File: config.mk
export PLATFORM = asap7
export DESIGN_NAME = c16_sound
export DESIGN_NICKNAME = d
export VERILOG_FILES = /design/src/rtl/c16_snd_pkg.sv /design/src/rtl/c16_snd_channel.sv /design/src/rtl/c16_sound.sv
export SDC_FILE = /design/constraint.sdc
export NUM_CORES = 1
export LEC_CHECK = 0
export BUFFER_PORTS_ARGS = -buffer_cell BUFx2_ASAP7_75t_R
export CAP_MARGIN = 15
export CORE_MARGIN = 2.5
export CORE_UTILIZATION = 50
export CORNER = WC
export DETAILED_ROUTE_END_ITERATION = 16
export GPL_TIMING_DRIVEN = 0
export MAX_ROUTING_LAYER = M5
export PLACE_DENSITY = 0.68
export SLEW_MARGIN = 20
export SYNTH_ARGS = -nofsm -noshare
export SYNTH_HDL_FRONTEND = slang
export SYNTH_SLANG_ARGS = --single-unit
export TNS_END_PERCENT = 10
File: constraint.sdc
# times in ps, capacitances in fF
create_clock -name clk -period 1090 [get_ports clk]
set_input_delay 109 -clock clk [delete_from_list [all_inputs] [get_ports clk]]
set_output_delay 109 -clock clk [all_outputs]
set_load 1 [all_outputs]
File: src/rtl/c16_snd_pkg.sv
// Shared constants and types for the c16 square/noise sound generator.
package c16_snd_pkg;

  localparam logic [1:0] P_PERIOD = 2'd0;
  localparam logic [1:0] P_VOL    = 2'd1;
  localparam logic [1:0] P_DUTY   = 2'd2;
  localparam logic [1:0] P_CTRL   = 2'd3;

  localparam int unsigned CTRL_EN   = 0;
  localparam int unsigned CTRL_NOISE = 1;
  localparam int unsigned CTRL_PRST = 2;

  localparam logic [14:0] LFSR_SEED  = 15'h0001;
  localparam int unsigned LFSR_TAP_A = 14;
  localparam int unsigned LFSR_TAP_B = 13;

  typedef enum logic [1:0] {
    IDLE = 2'd0,
    MIX  = 2'd1,
    DONE = 2'd2
  } mix_state_e;

  // Clamp a widened mixer value into the signed 16-bit sample range.
  function automatic logic signed [15:0] sat16(input logic signed [31:0] v);
    if (v > 32'sd32767) begin
      return 16'sh7fff;
    end else if (v < -32'sd32768) begin
      return 16'sh8000;
    end else begin
      return v[15:0];
    end
  endfunction

endpackage

File: src/rtl/c16_snd_channel.sv
// One sound channel: CPU-written registers, phase accumulator, noise LFSR and
// the signed contribution the mixer sums.
module c16_snd_channel
  import c16_snd_pkg::*;
(
  input  logic              clk,
  input  logic              resetn,
  input  logic              tick,
  input  logic              wen,
  input  logic [1:0]        w_param,
  input  logic [15:0]       w_val,
  output logic signed [7:0] contrib
);

  logic [15:0] period_q, period_d;
  logic [6:0]  vol_q, vol_d;
  logic [15:0] duty_q, duty_d;
  logic        en_q, en_d;
  logic        noise_q, noise_d;
  logic [15:0] phase_q, phase_d;
  logic [14:0] lfsr_q, lfsr_d;

  logic        active;
  logic        wrap;
  logic        level;
  logic [7:0]  vol_ext;

  always_comb begin
    period_d = period_q;
    vol_d    = vol_q;
    duty_d   = duty_q;
    en_d     = en_q;
    noise_d  = noise_q;
    phase_d  = phase_q;
    lfsr_d   = lfsr_q;

    active = en_q && (period_q != 16'd0);
    // Also catches a period rewritten below the current phase.
    wrap   = phase_q >= (period_q - 16'd1);

    // Advance uses the registered (pre-write) period/enable.
    if (tick && active) begin
      if (wrap) begin
        phase_d = 16'd0;
        lfsr_d  = {lfsr_q[13:0], lfsr_q[LFSR_TAP_A] ^ lfsr_q[LFSR_TAP_B]};
      end else begin
        phase_d = phase_q + 16'd1;
      end
    end

    if (wen) begin
      unique case (w_param)
        P_PERIOD: period_d = w_val;
        P_VOL:    vol_d    = w_val[6:0];
        P_DUTY:   duty_d   = w_val;
        P_CTRL: begin
          en_d    = w_val[CTRL_EN];
          noise_d = w_val[CTRL_NOISE];
          if (w_val[CTRL_PRST]) begin
            phase_d = 16'd0;
          end
        end
      endcase
    end
  end

  always_comb begin
    level   = noise_q ? lfsr_q[0] : (phase_q < duty_q);
    vol_ext = {1'b0, vol_q};
    if (!active) begin
      contrib = 8'sd0;
    end else if (level) begin
      contrib = vol_ext;
    end else begin
      contrib = -vol_ext;
    end
  end

  always_ff @(posedge clk) begin
    if (!resetn) begin
      period_q <= 16'd0;
      vol_q    <= 7'd0;
      duty_q   <= 16'd0;
      en_q     <= 1'b0;
      noise_q  <= 1'b0;
      phase_q  <= 16'd0;
      lfsr_q   <= LFSR_SEED;
    end else begin
      period_q <= period_d;
      vol_q    <= vol_d;
      duty_q   <= duty_d;
      en_q     <= en_d;
      noise_q  <= noise_d;
      phase_q  <= phase_d;
      lfsr_q   <= lfsr_d;
    end
  end

endmodule

File: src/rtl/c16_sound.sv
// c16 sound generator top: CPU write decode, sample-rate divider and a
// sequential mixer that sums one channel per cycle into a saturated sample.
module c16_sound
  import c16_snd_pkg::*;
#(
  parameter int unsigned NUM_CH     = 4,
  parameter int unsigned SAMPLE_DIV = 1042
) (
  input  logic        clk,
  input  logic        resetn,
  input  logic        snd_wen,
  input  logic [1:0]  w_param,
  input  logic [10:0] w_index,
  input  logic [15:0] w_val,
  output logic [15:0] sample_out,
  output logic        sample_valid
);

  localparam int unsigned ACC_W = (NUM_CH > 4) ? $clog2(127 * NUM_CH) + 2 : 10;
  localparam int unsigned IDX_W = (NUM_CH > 1) ? $clog2(NUM_CH) : 1;
  localparam int unsigned DIV_W = $clog2(SAMPLE_DIV);

  logic [DIV_W-1:0]        div_q, div_d;
  logic                    tick;
  mix_state_e              state_q, state_d;
  logic [IDX_W-1:0]        idx_q, idx_d;
  logic signed [ACC_W-1:0] acc_q, acc_d;
  logic [15:0]             out_q, out_d;
  logic                    valid_q, valid_d;

  logic                    w_in_range;
  logic [NUM_CH-1:0]       ch_wen;
  logic signed [7:0]       contrib [NUM_CH];
  logic signed [7:0]       contrib_sel;
  logic signed [ACC_W-1:0] acc_sum;
  logic signed [31:0]      acc_shift;

  assign w_in_range = 32'(w_index) < NUM_CH;

  for (genvar i = 0; i < NUM_CH; i++) begin : g_ch
    assign ch_wen[i] = snd_wen && w_in_range && (w_index == 11'(i));

    c16_snd_channel u_ch (
      .clk     (clk),
      .resetn  (resetn),
      .tick    (tick),
      .wen     (ch_wen[i]),
      .w_param (w_param),
      .w_val   (w_val),
      .contrib (contrib[i])
    );
  end

  assign tick = (div_q == DIV_W'(SAMPLE_DIV - 1));

  always_comb begin
    div_d = tick ? '0 : div_q + 1'b1;
  end

  always_comb begin
    state_d = state_q;
    idx_d   = idx_q;
    acc_d   = acc_q;
    out_d   = out_q;
    valid_d = 1'b0;

    // Live contribution: writes landing mid-pass affect channels not yet summed.
    contrib_sel = contrib[idx_q];
    acc_sum     = acc_q + {{(ACC_W - 8){contrib_sel[7]}}, contrib_sel};
    acc_shift   = {{(32 - ACC_W){acc_sum[ACC_W-1]}}, acc_sum} <<< 6;

    unique case (state_q)
      IDLE: begin
        if (tick) begin
          state_d = MIX;
          idx_d   = '0;
          acc_d   = '0;
        end
      end
      MIX: begin
        acc_d = acc_sum;
        if (idx_q == IDX_W'(NUM_CH - 1)) begin
          // Outputs are registered so they are presented while in DONE.
          state_d = DONE;
          out_d   = sat16(acc_shift);
          valid_d = 1'b1;
        end else begin
          idx_d = idx_q + 1'b1;
        end
      end
      DONE: begin
        state_d = IDLE;
      end
      default: begin
        state_d = IDLE;
      end
    endcase
  end

  always_ff @(posedge clk) begin
    if (!resetn) begin
      div_q   <= '0;
      state_q <= IDLE;
      idx_q   <= '0;
      acc_q   <= '0;
      out_q   <= 16'd0;
      valid_q <= 1'b0;
    end else begin
      div_q   <= div_d;
      state_q <= state_d;
      idx_q   <= idx_d;
      acc_q   <= acc_d;
      out_q   <= out_d;
      valid_q <= valid_d;
    end
  end

  assign sample_out   = out_q;
  assign sample_valid = valid_q;

endmodule
# Word-level counts from Yosys, hierarchy flattened
# Cells that the tools add are included.
# classes
add_sub_neg,15
n_lt_le_gt_ge,12
n_eq_ne,12
mux,46
bitwise_logic,6
n_reduce_logical,47
# op_table
cell,count
16-bit two-way mux,22
8-bit two-way mux,10
"16-bit by 1-bit adder with 16-bit output, second input constant",4
16-bit greater-or-equal comparator,4
16-bit less-than comparator,4
16-bit nonzero test,4
"16-bit by 1-bit subtractor with 16-bit output, second input constant",4
2-bit AND reduction,24
7-bit negation with 8-bit output,4
"11-bit by 2-bit == test with 1-bit output, second input constant",2
10-bit case mux with 2 select lines,1
8-bit binary-select mux with 2-bit select,1
"16-bit greater-than comparator, second input constant",1
"16-bit less-than comparator, second input constant",1
1-bit logical AND,13
"11-bit by 1-bit adder with 11-bit output, second input constant",1
"11-bit by 1-bit == test with 1-bit output, second input constant",1
"11-bit == test, second input constant",1
11-bit logical NOT,1
"11-bit by 3-bit less-than comparator with 1-bit output, second input constant",1
10-bit adder,1
10-bit two-way mux,1
2-bit two-way mux,4
2-bit case mux with 2 select lines,2
other kinds (14),26
# totals
reg_bits,330

# Depth between registers and ports, before layout
# Gate-level depths: netlist of run 1.
# logic_depth
ltp_word,11
mapped_depth,20
ltp_nobuf,18

# Modules after synthesis
# A second synthesis of run 1 with hierarchy kept.
# unflattened
cells_unflattened,2507
hier_area_um2,300.056
# by_module_without_submodules
module,instances,cells_per_inst,area_each_um2,seq_area_each_um2
c16_snd_channel,4,544,65.493,20.995
c16_sound,1,331,38.083,10.498

# Worst setup path before layout of run 1
# OpenSTA, ideal clock, no wires.
# synth_timing
path_kind,register to register
startpoint,register g_ch[2].u_ch.phase_q[11]
endpoint,"register out_q[14], in the netlist sample_out[14]"
arrival_time_ps,902.7
path_slack_ps,158.5
stages_incl_launch_ff,20
n_path_buf,2
synth_period_minus_slack_ps,931.5
cell_sequence,DFFHQNx1 -> BUFx2 -> XNOR2x2 -> OA211x2 -> AO22x1 -> AO221x1 -> OA22x2 -> BUFx3 -> AND2x2 -> XNOR2x1 -> AO221x1 -> OA21x2 -> FAx1 -> OA211x2 -> OR4x1 -> OAI21x1 -> AND4x1 -> AO211x2 -> OA21x2 -> OA31x2
# synth_via
elab_chain_cells,11
word_cells_on_any_way,12
cone_classes,add/sub (1); order compare (3); mux (8)
# synth_rtl
item,line_no,text
"start, declared",c16_snd_channel.sv:20,"logic [15:0] phase_q, phase_d;"
"start signal, assigned",c16_snd_channel.sv:94,phase_q <= phase_d;
16-bit less-than comparator (*),c16_snd_channel.sv:68,level = noise_q ? lfsr_q[0] : (phase_q < duty_q);
1-bit two-way mux (*),c16_snd_channel.sv:68,
8-bit two-way mux (*),c16_snd_channel.sv:72,end else if (level) begin
8-bit two-way mux (*),c16_snd_channel.sv:70,if (!active) begin
8-bit binary-select mux with 2-bit select (*),c16_sound.sv:68,contrib_sel = contrib[idx_q];
8-bit two-way mux (implied by the code) (*) (2 in series),c16_sound.sv:68,
10-bit adder (*),c16_sound.sv:69,"acc_sum = acc_q + {{(ACC_W - 8){contrib_sel[7]}}, contrib_sel};"
16-bit less-than comparator,c16_snd_pkg.sv:27,end else if (v < -32'sd32768) begin
16-bit two-way mux,c16_snd_pkg.sv:27,
16-bit two-way mux (*),c16_snd_pkg.sv:25,if (v > 32'sd32767) begin
"end signal, assigned",c16_sound.sv:113,out_q <= out_d;
"end, declared",c16_sound.sv:28,"logic [15:0] out_q, out_d;"
# Every way passes the cells marked *; elsewhere a longest branch is shown, timed or not. The select of a mux whose other input is x is not followed.
# A chain may end at the register's enable or synchronous reset.

# Final worst setup path of run 1
# layout_timing
startpoint,register g_ch[3].u_ch.period_q[1]
endpoint,register acc_q[8]
# layout_via
elab_chain_cells,8
# layout_rtl
item,line_no,text
"start, declared",c16_snd_channel.sv:15,"logic [15:0] period_q, period_d;"
"start signal, assigned",c16_snd_channel.sv:89,period_q <= period_d;
16-bit nonzero test,c16_snd_channel.sv:37,active = en_q && (period_q != 16'd0);
1-bit logical AND,c16_snd_channel.sv:37,
8-bit two-way mux,c16_snd_channel.sv:70,
8-bit binary-select mux with 2-bit select,c16_sound.sv:68,
8-bit two-way mux (implied by the code) (2 in series),c16_sound.sv:68,
10-bit adder,c16_sound.sv:69,
10-bit case mux with 2 select lines,c16_sound.sv:72,unique case (state_q)
"end signal, assigned",c16_sound.sv:105,acc_q <= '0;
"end signal, assigned",c16_sound.sv:112,acc_q <= acc_d;
"end, declared",c16_sound.sv:27,"logic signed [ACC_W-1:0] acc_q, acc_d;"
# No other way between the ends. The select of a mux whose other input is x is not followed.

==> results of run 1 <==
-- layout make-up --
| type | count | area [sq um] |
|---|---|---|
| fillers | 2998 | 263.7 |
| well taps | 176 | 5.132 |
| tie cells | 6 | 0.2624 |
| plain buffers | 359 | 26.33 |
| repair buffers | 41 | 2.989 |
| inverters | 246 | 10.76 |
| multi-input cells | 1488 | 160.1 |
| clock buffers | 29 | 7.684 |
| flip-flops and latches | 324 | 94.48 |
| clock inverters | 7 | 0.8165 |
-- cells in the final DEF, fill, tap and decap left out, types with 9 or more instances in the layout --
cell and instances:
BUFx2 400, DFFHQNx1 324, NAND2x1 287, INVx1 246, OA211x2 239, AO21x1 125, AND3x1 119, OR3x1 93
AND2x2 78, XNOR2x2 72, OAI21x1 47, OR2x2 46, OA21x2 46, AND4x1 37, AO22x1 36, AO221x1 26
XOR2x2 26, NOR2x1 26, AOI21x1 24, AO32x1 21, OR4x1 21, BUFx16f 18, AND5x1 14, OA22x2 11
AOI22x1 11, MAJx2 11, OR5x1 11, NOR3x1 9
-- synth_stat cells, drive strengths merged --
library cell / count / area share, %
AND5: 17 / 0.86
OR4: 21 / 0.73
AOI211: 8 / 0.48
OA222: 3 / 0.18
NAND2: 287 / 8.6
NAND3: 4 / 0.22
AO221: 26 / 1.3
OA211: 239 / 9.6
AND4: 37 / 1.3
OA21: 46 / 1.6
OR3: 93 / 2.8
TIELO: 1 / 0.015
FA: 1 / 0.070
AO211: 2 / 0.16
XNOR2: 74 / 4.1
XOR2: 26 / 1.4
NOR2: 26 / 0.78
AOI22: 11 / 0.55
AOI21: 24 / 0.96
NOR3: 9 / 0.49
AO31: 2 / 0.16
AO222: 3 / 0.18
OAI22: 7 / 0.35
OAI21: 47 / 1.9
OA31: 7 / 0.52
DFFHQN: 324 / 32
AND2: 79 / 2.4
MAJ: 11 / 0.49
INV: 246 / 3.7
AND3: 120 / 3.6
OR2: 46 / 1.4
BUF: 359 / 9.0
AO32: 21 / 0.84
AOI221: 8 / 0.56
OR5: 11 / 0.44
AO21: 125 / 3.7
OA22: 11 / 0.55
AO22: 36 / 1.6
-- layer usage --
metal | global-route usage (%) | vias up | part of all wire, %
M7 | - | - | 0
M6 | - | 0 | 0
M5 | 1.047 | 0 | 1.7
M4 | 1.889 | 74 | 9.1
M3 | 17.33 | 998 | 47
M2 | 22.01 | 11759 | 42
M1 | - | 8300 | -
-- metrics by stage --
| step | utilization (%) | cell area (sq um) | power (mW) |
|---|---|---|---|
| detailed placement | 52.43 | 300.0 | 0.3072 |
| finish | 53.91 | 308.5 | 0.5180 |
| global placement | 52.43 | 300.0 | 0.3071 |
| CTS | 53.91 | 308.5 | 0.5202 |
| floorplan | - | 291.9 | 0.2999 |
| global route | 53.91 | 308.5 | 0.5286 |
-- path summary, 6_finish.rpt --
| check | startpoint | endpoint | cells past startpoint |
|---|---|---|---|
| setup reg to reg | g_ch[3].u_ch.period_q[1] | acc_q[8] | 17 |
| hold / removal | w_val[6] | g_ch[2].u_ch.duty_q[6] | 3 |
| setup / recovery | g_ch[3].u_ch.period_q[1] | acc_q[8] | 17 |
| hold reg to reg | g_ch[3].u_ch.lfsr_q[6] | g_ch[3].u_ch.lfsr_q[6] | 3 |
-- power groups by stage --
| stage | Combinational [mW] | Sequential (mW) | Clock (mW) |
|---|---|---|---|
| after floorplan | 0.0117 | 0.288 | 0 |
| final | 0.0190 | 0.279 | 0.220 |
| after CTS | 0.0189 | 0.279 | 0.222 |
| after global routing | 0.0197 | 0.279 | 0.230 |
| after detailed placement | 0.0189 | 0.288 | 0 |
| after global placement | 0.0188 | 0.288 | 0 |
-- kinds of logic after synthesis --
| kind of cell | count (synthesis) |
|---|---|
| AO/OA/AOI/OAI | 626 |
| XOR/XNOR | 100 |
| adder cells (fa/ha/maj) | 12 |
| buffers and inverters | 605 |
| flip-flops | 324 |
| other | 1 |
| AND/OR/NAND/NOR | 750 |
-- sequential cells by signal, indices dropped and copies added, names as in the netlist, 4 cells and up --
| name | count |
|---|---|
| g_ch.u_ch.duty_q | 64 |
| g_ch.u_ch.period_q | 64 |
| g_ch.u_ch.phase_q | 64 |
| g_ch.u_ch.lfsr_q | 60 |
| g_ch.u_ch.vol_q | 28 |
| div_q | 11 |
| acc_q | 10 |
| sample_out | 10 |
| g_ch.u_ch.en_q | 4 |
| g_ch.u_ch.noise_q | 4 |
-- tightest hold or removal path, cell delays in order --
cell and delay, ps:
BUFx2 28, OA211x2 48, BUFx2 29
==> metrics.md, run 1 <==
| Metric | Value |
|---|---|
| Synth warn | 1 |
| Internal cell power | 400.0 uW |
| Initial Util | 50.97% |
| Worst slew pin tran | 156.6 ps |
| Avg WL per Cell | 2.409 microns |
| Tmin final | 1020 ps |
| Post-synthesis simple-gate area fraction | 23.59% |
| Post-CTS Hold Fix Bufs | 0 |
| Sequential power share | 53.9% |
| First-pass GRT wire length | 9864 microns |
| Max Clock Freq | 980.4 MHz |
| Diode count | 0 |
| Drt total wl | 6446 microns |
| Gate power share | 3.7% |
| Adder-cell share of the synthesized area | 0.5649% |
| Fin cells | 2676 |
| Setup_tns | 0 ps |
| Post-CTS Setup Inserts | 0 |
| Final nets | 2520 |
| Status | finished clean |
| Largest net degree at the start of global routing | 22 |
| CP arrival | 1138 ps |
| Hold WC Path Type | in2reg |
| CTS tree | built |
| Pwr dens | 1679 nW/um^2 |
| DIE AREA | 849.8 sq um |
| Syn Area/Cell | 0.1206 sq um |
| CP max stage cell | DFFHQNx1 |
| Max-Cap Viols | 0 |
| Worst-Skew Late Latency | 131 ps |
| Pre-CTS setup slack | 82.50 ps |
| Post-DP HPWL | 4787 microns |
| Final setup margin | 70.03 ps |
| Crit end category | flip-flop |
| Core Rows | 88 |
| Yosys cell types | 44 |
| Synth Cell Area | 291.7 sq um |
| Largest family of logic cells by synthesized area | compound AO/OA/AOI/OAI gates |
| Vias in the first global route | 18711 |
| H-Tree Depth | 1 |
| Setup crit start kind | flip-flop |
| DRC | 0 |
| Aggregate global-route resource usage | 11.39% |
| Yosys reg bits | 324 |
| Die Y-Extent | 29.15 microns |
| Compound-gate portion of the synthesized area | 25.21% |
| NetSw | 113.2 uW |
| Biggest cell delay along the critical path | 110 ps |
| Hold Fails Final Rpt | 0 |
| Max Root-Sink Buffers | 3 |
| Sequential share of the synthesized area | 32.39% |
| CORE AREA | 572.2 sq um |
| Clock Pin Slew Worst Setup and Hold Paths | 23 ps |
| GRT overflow | 0 |
| Critical Path Fanout Max | 7 |
| Critical-path cell list | AND5x1 > AND5x2 > AND3x1 > AND3x1 > AO21x1 > NOR2x1 > AO221x1 > AND3x2 > FAx1 > INVx1 > AOI221x1 > OR4x1 > OAI21x1 > AND2x2 > AO211x2 > OA21x2 > AO221x1 |
| R2r setup slk | 70 ps |
| Resized cells post-CTS | 0 |
| Cells after DPL | 2640 |
| Crit path buf inv count | 1 |
| CTS Root Cell | BUFx8 |
| Clock Sink Count | 324 |
| Kind of cell adding the most delay to the critical path | simple AND/OR/NAND/NOR gates |
| Worst clock skew | 13.30 ps |
| Setup CP Type | reg2reg |
| Final ANT Viol Nets | 0 |
| Worst Path Required | 1208 ps |
| Syn Inst Count | 2418 |
| Top-Level Pins | 49 |
| # port buffers | 41 |
| Via Count | 21131 |
| Slew Limit Fails | 0 |
| Pre-antenna DRT Iters | 6 |
| Area delta synth->final | 5.774% |
| Max IR drop VDD | 0.0009074 V |
| GP Congestion | 0.6439 |
| M2 WL | 2704 microns |
| XOR/XNOR Fraction of Synth Area | 5.509% |
| Final period util | 93.58% |
| M4 wire length | 587 microns |
| RSZ-0062 raised after global routing | no |
| Drt via density | 7.896 |
| Clk pwr share | 42.5% |
| Final Setup Violations | 0 |
| Die Wd | 29.15 microns |
| Fin Hold WS | 62.95 ps |
| WL M3 | 3045 microns |
| Fraction of layout cells with a size suffix above 1 | 39.48% |
| Max_slew headroom | 51.07% |
| Sw frac | 21.85% |
| Starting DRT DRC Count | 521 |
| CTS buffer count | 21 |
| P_leak | 4834 nW |
(Power assumes the default switching activity.)
==> inputs of run 2 (changes only) <==
- CORE_MARGIN: 2.5 -> 2
==> run 2 against run 1 <==
Compared with the run above: largest power group unchanged; cell count about the same; sequential share of layout area down 0.058 points; utilization up 0.10 points; critical path depth unchanged; die area down 6.7%; register-to-register slack worse by 2 ps; maximum frequency down 0.20%; critical endpoint is now sample_out[14]; first-iteration DRC count up 9.4%; wire length down 0.42%.
==> metrics.md, run 2 (synthesis gave the netlist of run 1 again) <==
| Metric | Value |
|---|---|
| Status | finished clean |
| Clock Sink Count | 324 |
| Area delta synth->final | 5.973% |
| DIE AREA | 792.5 sq um |
| Diode count | 0 |
| R2r endpoint | sample_out[14] |
| Hold Fails Final Rpt | 0 |
| GRT overflow | 0 |
| Drt via density | 7.923 |
| Worst clock skew | 13.05 ps |
| P_leak | 4847 nW |
| GP Congestion | 0.6435 |
| M4 wire length | 547 microns |
| Tmin final | 1022 ps |
| CORE AREA | 572.2 sq um |
| Avg WL per Cell | 2.398 microns |
| Initial Util | 50.97% |
| R2r setup slk | 68 ps |
| Post-DP HPWL | 4741 microns |
| # port buffers | 41 |
| Core Rows | 88 |
| CTS tree | built |
| DRC | 0 |
| Post-CTS Hold Fix Bufs | 0 |
| M2 WL | 2683 microns |
| Post-Route Utilization | 54.02% |
| Max-Cap Viols | 0 |
| Via Count | 21211 |
| Commonest non-fill, non-tap cell in the layout | BUFx2 |
| CP arrival | 1126 ps |
| Pwr dens | 1711 nW/um^2 |
| Critical R2R Launch | g_ch[3].u_ch.period_q[1] |
| Max Root-Sink Buffers | 3 |
| Final setup margin | 68.02 ps |
| Setup CP Type | reg2reg |
| Vias in the first global route | 18924 |
| Worst Setup SP | g_ch[3].u_ch.period_q[1] |
| Fraction of layout cells with a size suffix above 1 | 39.50% |
| Die Y-Extent | 28.15 microns |
| Largest net degree at the start of global routing | 23 |
| RSZ-0062 raised after global routing | no |
| Top-Level Pins | 49 |
| Worst slew pin tran | 148.7 ps |
| Post-CTS Setup Inserts | 0 |
| H-Tree Depth | 1 |
| Max Clock Freq | 978.5 MHz |
| Starting DRT DRC Count | 570 |
| Final total power | 528.9 uW |
| Max_slew headroom | 53.53% |
| Final ANT Viol Nets | 0 |
| Hold WC Path Type | in2reg |
| WL M3 | 3088 microns |
| Worst setup path end | sample_out[14] |
| Fin cells | 2677 |
| Drt total wl | 6419 microns |
| Die Wd | 28.15 microns |
| CTS buffer count | 21 |
| Most frequent cells in the layout | BUFx2 (402), DFFHQNx1 (324), NAND2x1 (287), INVx1 (246), OA211x2 (239) |
| Aggregate global-route resource usage | 12.29% |
| Clock Pin Slew Worst Setup and Hold Paths | 22 ps |
| Pre-CTS setup slack | 83.09 ps |
| Final nets | 2520 |
| Slew Limit Fails | 0 |
| Worst-Skew Late Latency | 131 ps |
| Final period util | 93.76% |
| CTS Root Cell | BUFx8 |
| Worst R2R Path Depth | 17 |
| Critical Path Fanout Max | 7 |
| Max IR drop VDD | 0.0008891 V |
| Cells after DPL | 2640 |
| Largest regs | g_ch.u_ch.duty_q x64, g_ch.u_ch.period_q x64, g_ch.u_ch.phase_q x64 |
| Worst Path Required | 1194 ps |
| Crit end category | flip-flop |
| Setup crit start kind | flip-flop |
| Setup_tns | 0 ps |
| Resized cells post-CTS | 0 |
| Pre-antenna DRT Iters | 4 |
| First-pass GRT wire length | 9907 microns |
| Final Setup Violations | 0 |
==> run 2: cell count changes in the layout (fill, tap and decap cells not counted), sizes merged <==
cell,delta
INV,-3
BUF,+4
==> run 2: layout make-up <==
| class | count | area (sq um) |
|---|---|---|
| repair buffers | 41 | 2.989 |
| clock buffers | 33 | 8.471 |
| clock inverters | 4 | 0.6124 |
| multi-input cells | 1488 | 160.1 |
| inverters | 246 | 10.76 |
| plain buffers | 359 | 26.33 |
| flip-flops and latches | 324 | 94.48 |
| fillers | 2963 | 263.1 |
| tie cells | 6 | 0.2624 |
| well taps | 176 | 5.132 |
==> run 2: power by group <==
part | switching [mW] | total, mW | internal (mW)
logic | 0.0111 | 0.0190 | 0.00403
registers | 0.000284 | 0.279 | 0.278
clock network | 0.102 | 0.231 | 0.129
==> run 2: worst min path at each step <==
stage               cells after the start  slack [ps]                     from                        to
floorplan                               3          90  g_ch[3].u_ch.lfsr_q[10]   g_ch[3].u_ch.lfsr_q[10]
global placement                        3          92   g_ch[3].u_ch.lfsr_q[4]    g_ch[3].u_ch.lfsr_q[4]
detailed placement                      3          93   g_ch[3].u_ch.lfsr_q[4]    g_ch[3].u_ch.lfsr_q[4]
CTS                                     3          58                 w_val[6]    g_ch[2].u_ch.duty_q[6]
global route                            3          58                 w_val[6]  g_ch[1].u_ch.period_q[6]
finish                                  3          64                 w_val[6]  g_ch[1].u_ch.period_q[6]
==> run 2: through the flow <==
step                      area [sq um]  hold WS, ps
after floorplan                  291.9        90.06
after global placement           300.0        91.95
after detailed placement         300.0        92.79
after CTS                        309.1        58.36
after global routing             309.1        58.11
final                            309.1        63.77
==> run 2: worst max-delay path, cell delays in order (launching register included) <==
cell and delay [ps]:
DFFHQNx1 110, AND5x1 95, AND5x2 86, AND3x1 61, AND3x1 57, AO21x1 61, NOR2x1 58, AO221x1 71
AND3x2 42, FAx1 56, INVx1 28, AOI221x1 26, OR4x1 41, OAI21x1 35, AND2x2 41, AO211x2 46
NOR3x1 28, OA31x2 45
==> run 2: metal layers <==
metal | vias up | global-route usage, % | part of all wire (%)
M4 | 60 | 1.831 | 8.5
M7 | - | - | 0
M6 | 0 | - | 0
M3 | 1019 | 19.21 | 48
M2 | 11831 | 23.50 | 42
M1 | 8301 | - | -
M5 | 0 | 1.080 | 1.5
==> inputs of run 3 (changes only) <==
- GPL_TIMING_DRIVEN: 0 -> not set
==> run 3 against run 2 <==
Compared with the run above: clock skew increased by 1.5 ps; via count shrank 8.7%; wire length is 11% lower; maximum frequency increased by 1.3%; flip-flop and latch count is the same; critical path type unchanged; setup slack better by 13 ps; worst hold slack got worse by 25 ps.
==> metrics.md, run 3 (synthesis gave the netlist of run 1 again) <==
| Metric | Value |
|---|---|
| Status | finished clean |
| R2r endpoint | acc_q[8] |
| Final total power | 520.4 uW |
| CORE AREA | 572.2 sq um |
| CP arrival | 1126 ps |
| Post-DP HPWL | 3944 microns |
| R2r setup slk | 82 ps |
| Clock Pin Slew Worst Setup and Hold Paths | 23 ps |
| RSZ-0062 raised after global routing | no |
| Max IR drop VDD | 0.0009082 V |
| Hold Path Stages | 2 |
| Core Rows | 88 |
| Drt total wl | 5712 microns |
| Kind of cell adding the most delay to the critical path | simple AND/OR/NAND/NOR gates |
| Diode count | 0 |
| Worst-Skew Late Latency | 132 ps |
| Most frequent cells in the layout | DFFHQNx1 (324), NAND2x1 (287), INVx1 (246), OA211x2 (239), AO21x1 (124) |
| CTS Root Cell | BUFx8 |
| Post-Route Utilization | 49.85% |
| Hold Fails Final Rpt | 0 |
| Final nets | 2186 |
| # port buffers | 42 |
| H-Tree Depth | 1 |
| Fin area | 285.3 sq um |
| Critical-path cell list | AND5x1 > AND5x2 > AND3x1 > AND3x1 > AO21x1 > NOR2x1 > AO221x1 > AND3x2 > FAx1 > INVx1 > AOI221x1 > OR4x1 > OAI21x1 > AND2x2 > AO211x2 > OA21x2 > AO221x1 |
| Largest regs | g_ch.u_ch.duty_q x64, g_ch.u_ch.period_q x64, g_ch.u_ch.phase_q x64 |
| Final Setup Violations | 0 |
| Final period util | 92.52% |
| Post-CTS Hold Fix Bufs | 0 |
| Setup CP Type | reg2reg |
| Aggregate global-route resource usage | 10.81% |
| GP Congestion | 0.6561 |
| Final ANT Viol Nets | 0 |
| Clock Sink Count | 324 |
| Fraction of layout cells with a size suffix above 1 | 30.23% |
| GRT overflow | 0 |
| Starting DRT DRC Count | 529 |
| Hold WC Path Type | in2reg |
| Worst hold endpoint | div_q[1] |
| Resized cells post-CTS | 0 |
| Via Count | 19365 |
| Die Wd | 28.15 microns |
| DP Area | 275.6 sq um |
| CTS buffer count | 20 |
| Fillers | 2833 |
| Max-Cap Viols | 0 |
| Pre-antenna DRT Iters | 4 |
| First-pass GRT wire length | 8837 microns |
| Drt via density | 8.265 |
| Final setup margin | 81.51 ps |
| Max Clock Freq | 991.6 MHz |
| CP max stage cell | DFFHQNx1 |
| Worst clock skew | 14.58 ps |
| Critical Path Fanout Max | 7 |
| Vias in the first global route | 17141 |
| DIE AREA | 792.5 sq um |
| Max_slew headroom | 24.69% |
| P_leak | 4224 nW |
| Worst Path Required | 1207 ps |
| DRC | 0 |
| Max Root-Sink Buffers | 3 |
| Pwr dens | 1824 nW/um^2 |
| Largest net degree at the start of global routing | 113 |
| Initial Util | 50.97% |
| CTS tree | built |
| Top-Level Pins | 49 |
| Worst R2R Path Depth | 17 |
| Pre-CTS setup slack | 103.4 ps |
| Biggest cell delay along the critical path | 111 ps |
| Critical R2R Launch | g_ch[3].u_ch.period_q[1] |
| Avg WL per Cell | 2.438 microns |
| Min-delay src | resetn |
| Die Y-Extent | 28.15 microns |
| Crit path buf inv count | 1 |
| Area delta synth->final | -2.195% |
| Crit end category | flip-flop |
| Slew Limit Fails | 0 |
| Tmin final | 1008 ps |
| Setup_tns | 0 ps |
| Post-CTS Setup Inserts | 0 |
| Commonest non-fill, non-tap cell in the layout | DFFHQNx1 |
| Worst slew pin tran | 241.0 ps |
| Setup crit start kind | flip-flop |
-- run 3: changes by cell type in the layout (fill, tap and decap cells not counted), sizes merged --
| cell | delta |
|---|---|
| BUF | -338 |
| CKINVDC | -1 |
| INV | +5 |
-- run 3: per-layer routing --
layer,up-vias,wire (microns),GRT usage [%]
M1,7633,-,-
M2,10750,2411,21.08
M3,919,2711,16.53
M4,63,513,1.585
M5,0,76,1.005
M6,0,0,-
M7,-,0,-
-- run 3: per-stage QoR --
stage	hold slack, ps	cells
after floorplan	90.06	2423
after global placement	91.33	2300
after detailed placement	92.76	2302
after CTS	52.18	2338
after global routing	32.63	2343
final	38.88	2343
-- run 3: layout make-up --
type	instances	area (sq um)	share of cell area [%]
clock buffers	28	7.932	2.780
multi-input cells	1488	160.1	56.11
tie cells	6	0.2624	0.09200
clock inverters	8	0.7727	0.2709
flip-flops and latches	324	94.48	33.12
inverters	246	10.76	3.772
repair buffers	67	5.861	2.055
well taps	176	5.132	1.799
-- run 3: report_power, final --
part,leakage [nW],internal (mW),switching (mW),total (mW)
registers,814,0.278,0.000288,0.279
logic,3230,0.00293,0.00980,0.0160
clock network,184,0.124,0.102,0.226
total,4220,0.404,0.112,0.520
-- run 3: worst max-delay path by stage --
stage / from / endpoint / cells after the start
6_report: g_ch[3].u_ch.period_q[1] / acc_q[8] / 17
5_1_grt: g_ch[3].u_ch.period_q[1] / sample_out[14] / 17
4_1_cts: g_ch[3].u_ch.period_q[1] / acc_q[8] / 17
3_5_place_dp: g_ch[3].u_ch.period_q[1] / sample_out[14] / 17
3_3_place_gp: g_ch[3].u_ch.period_q[1] / sample_out[14] / 17
2_1_floorplan: g_ch[2].u_ch.phase_q[11] / sample_out[14] / 19
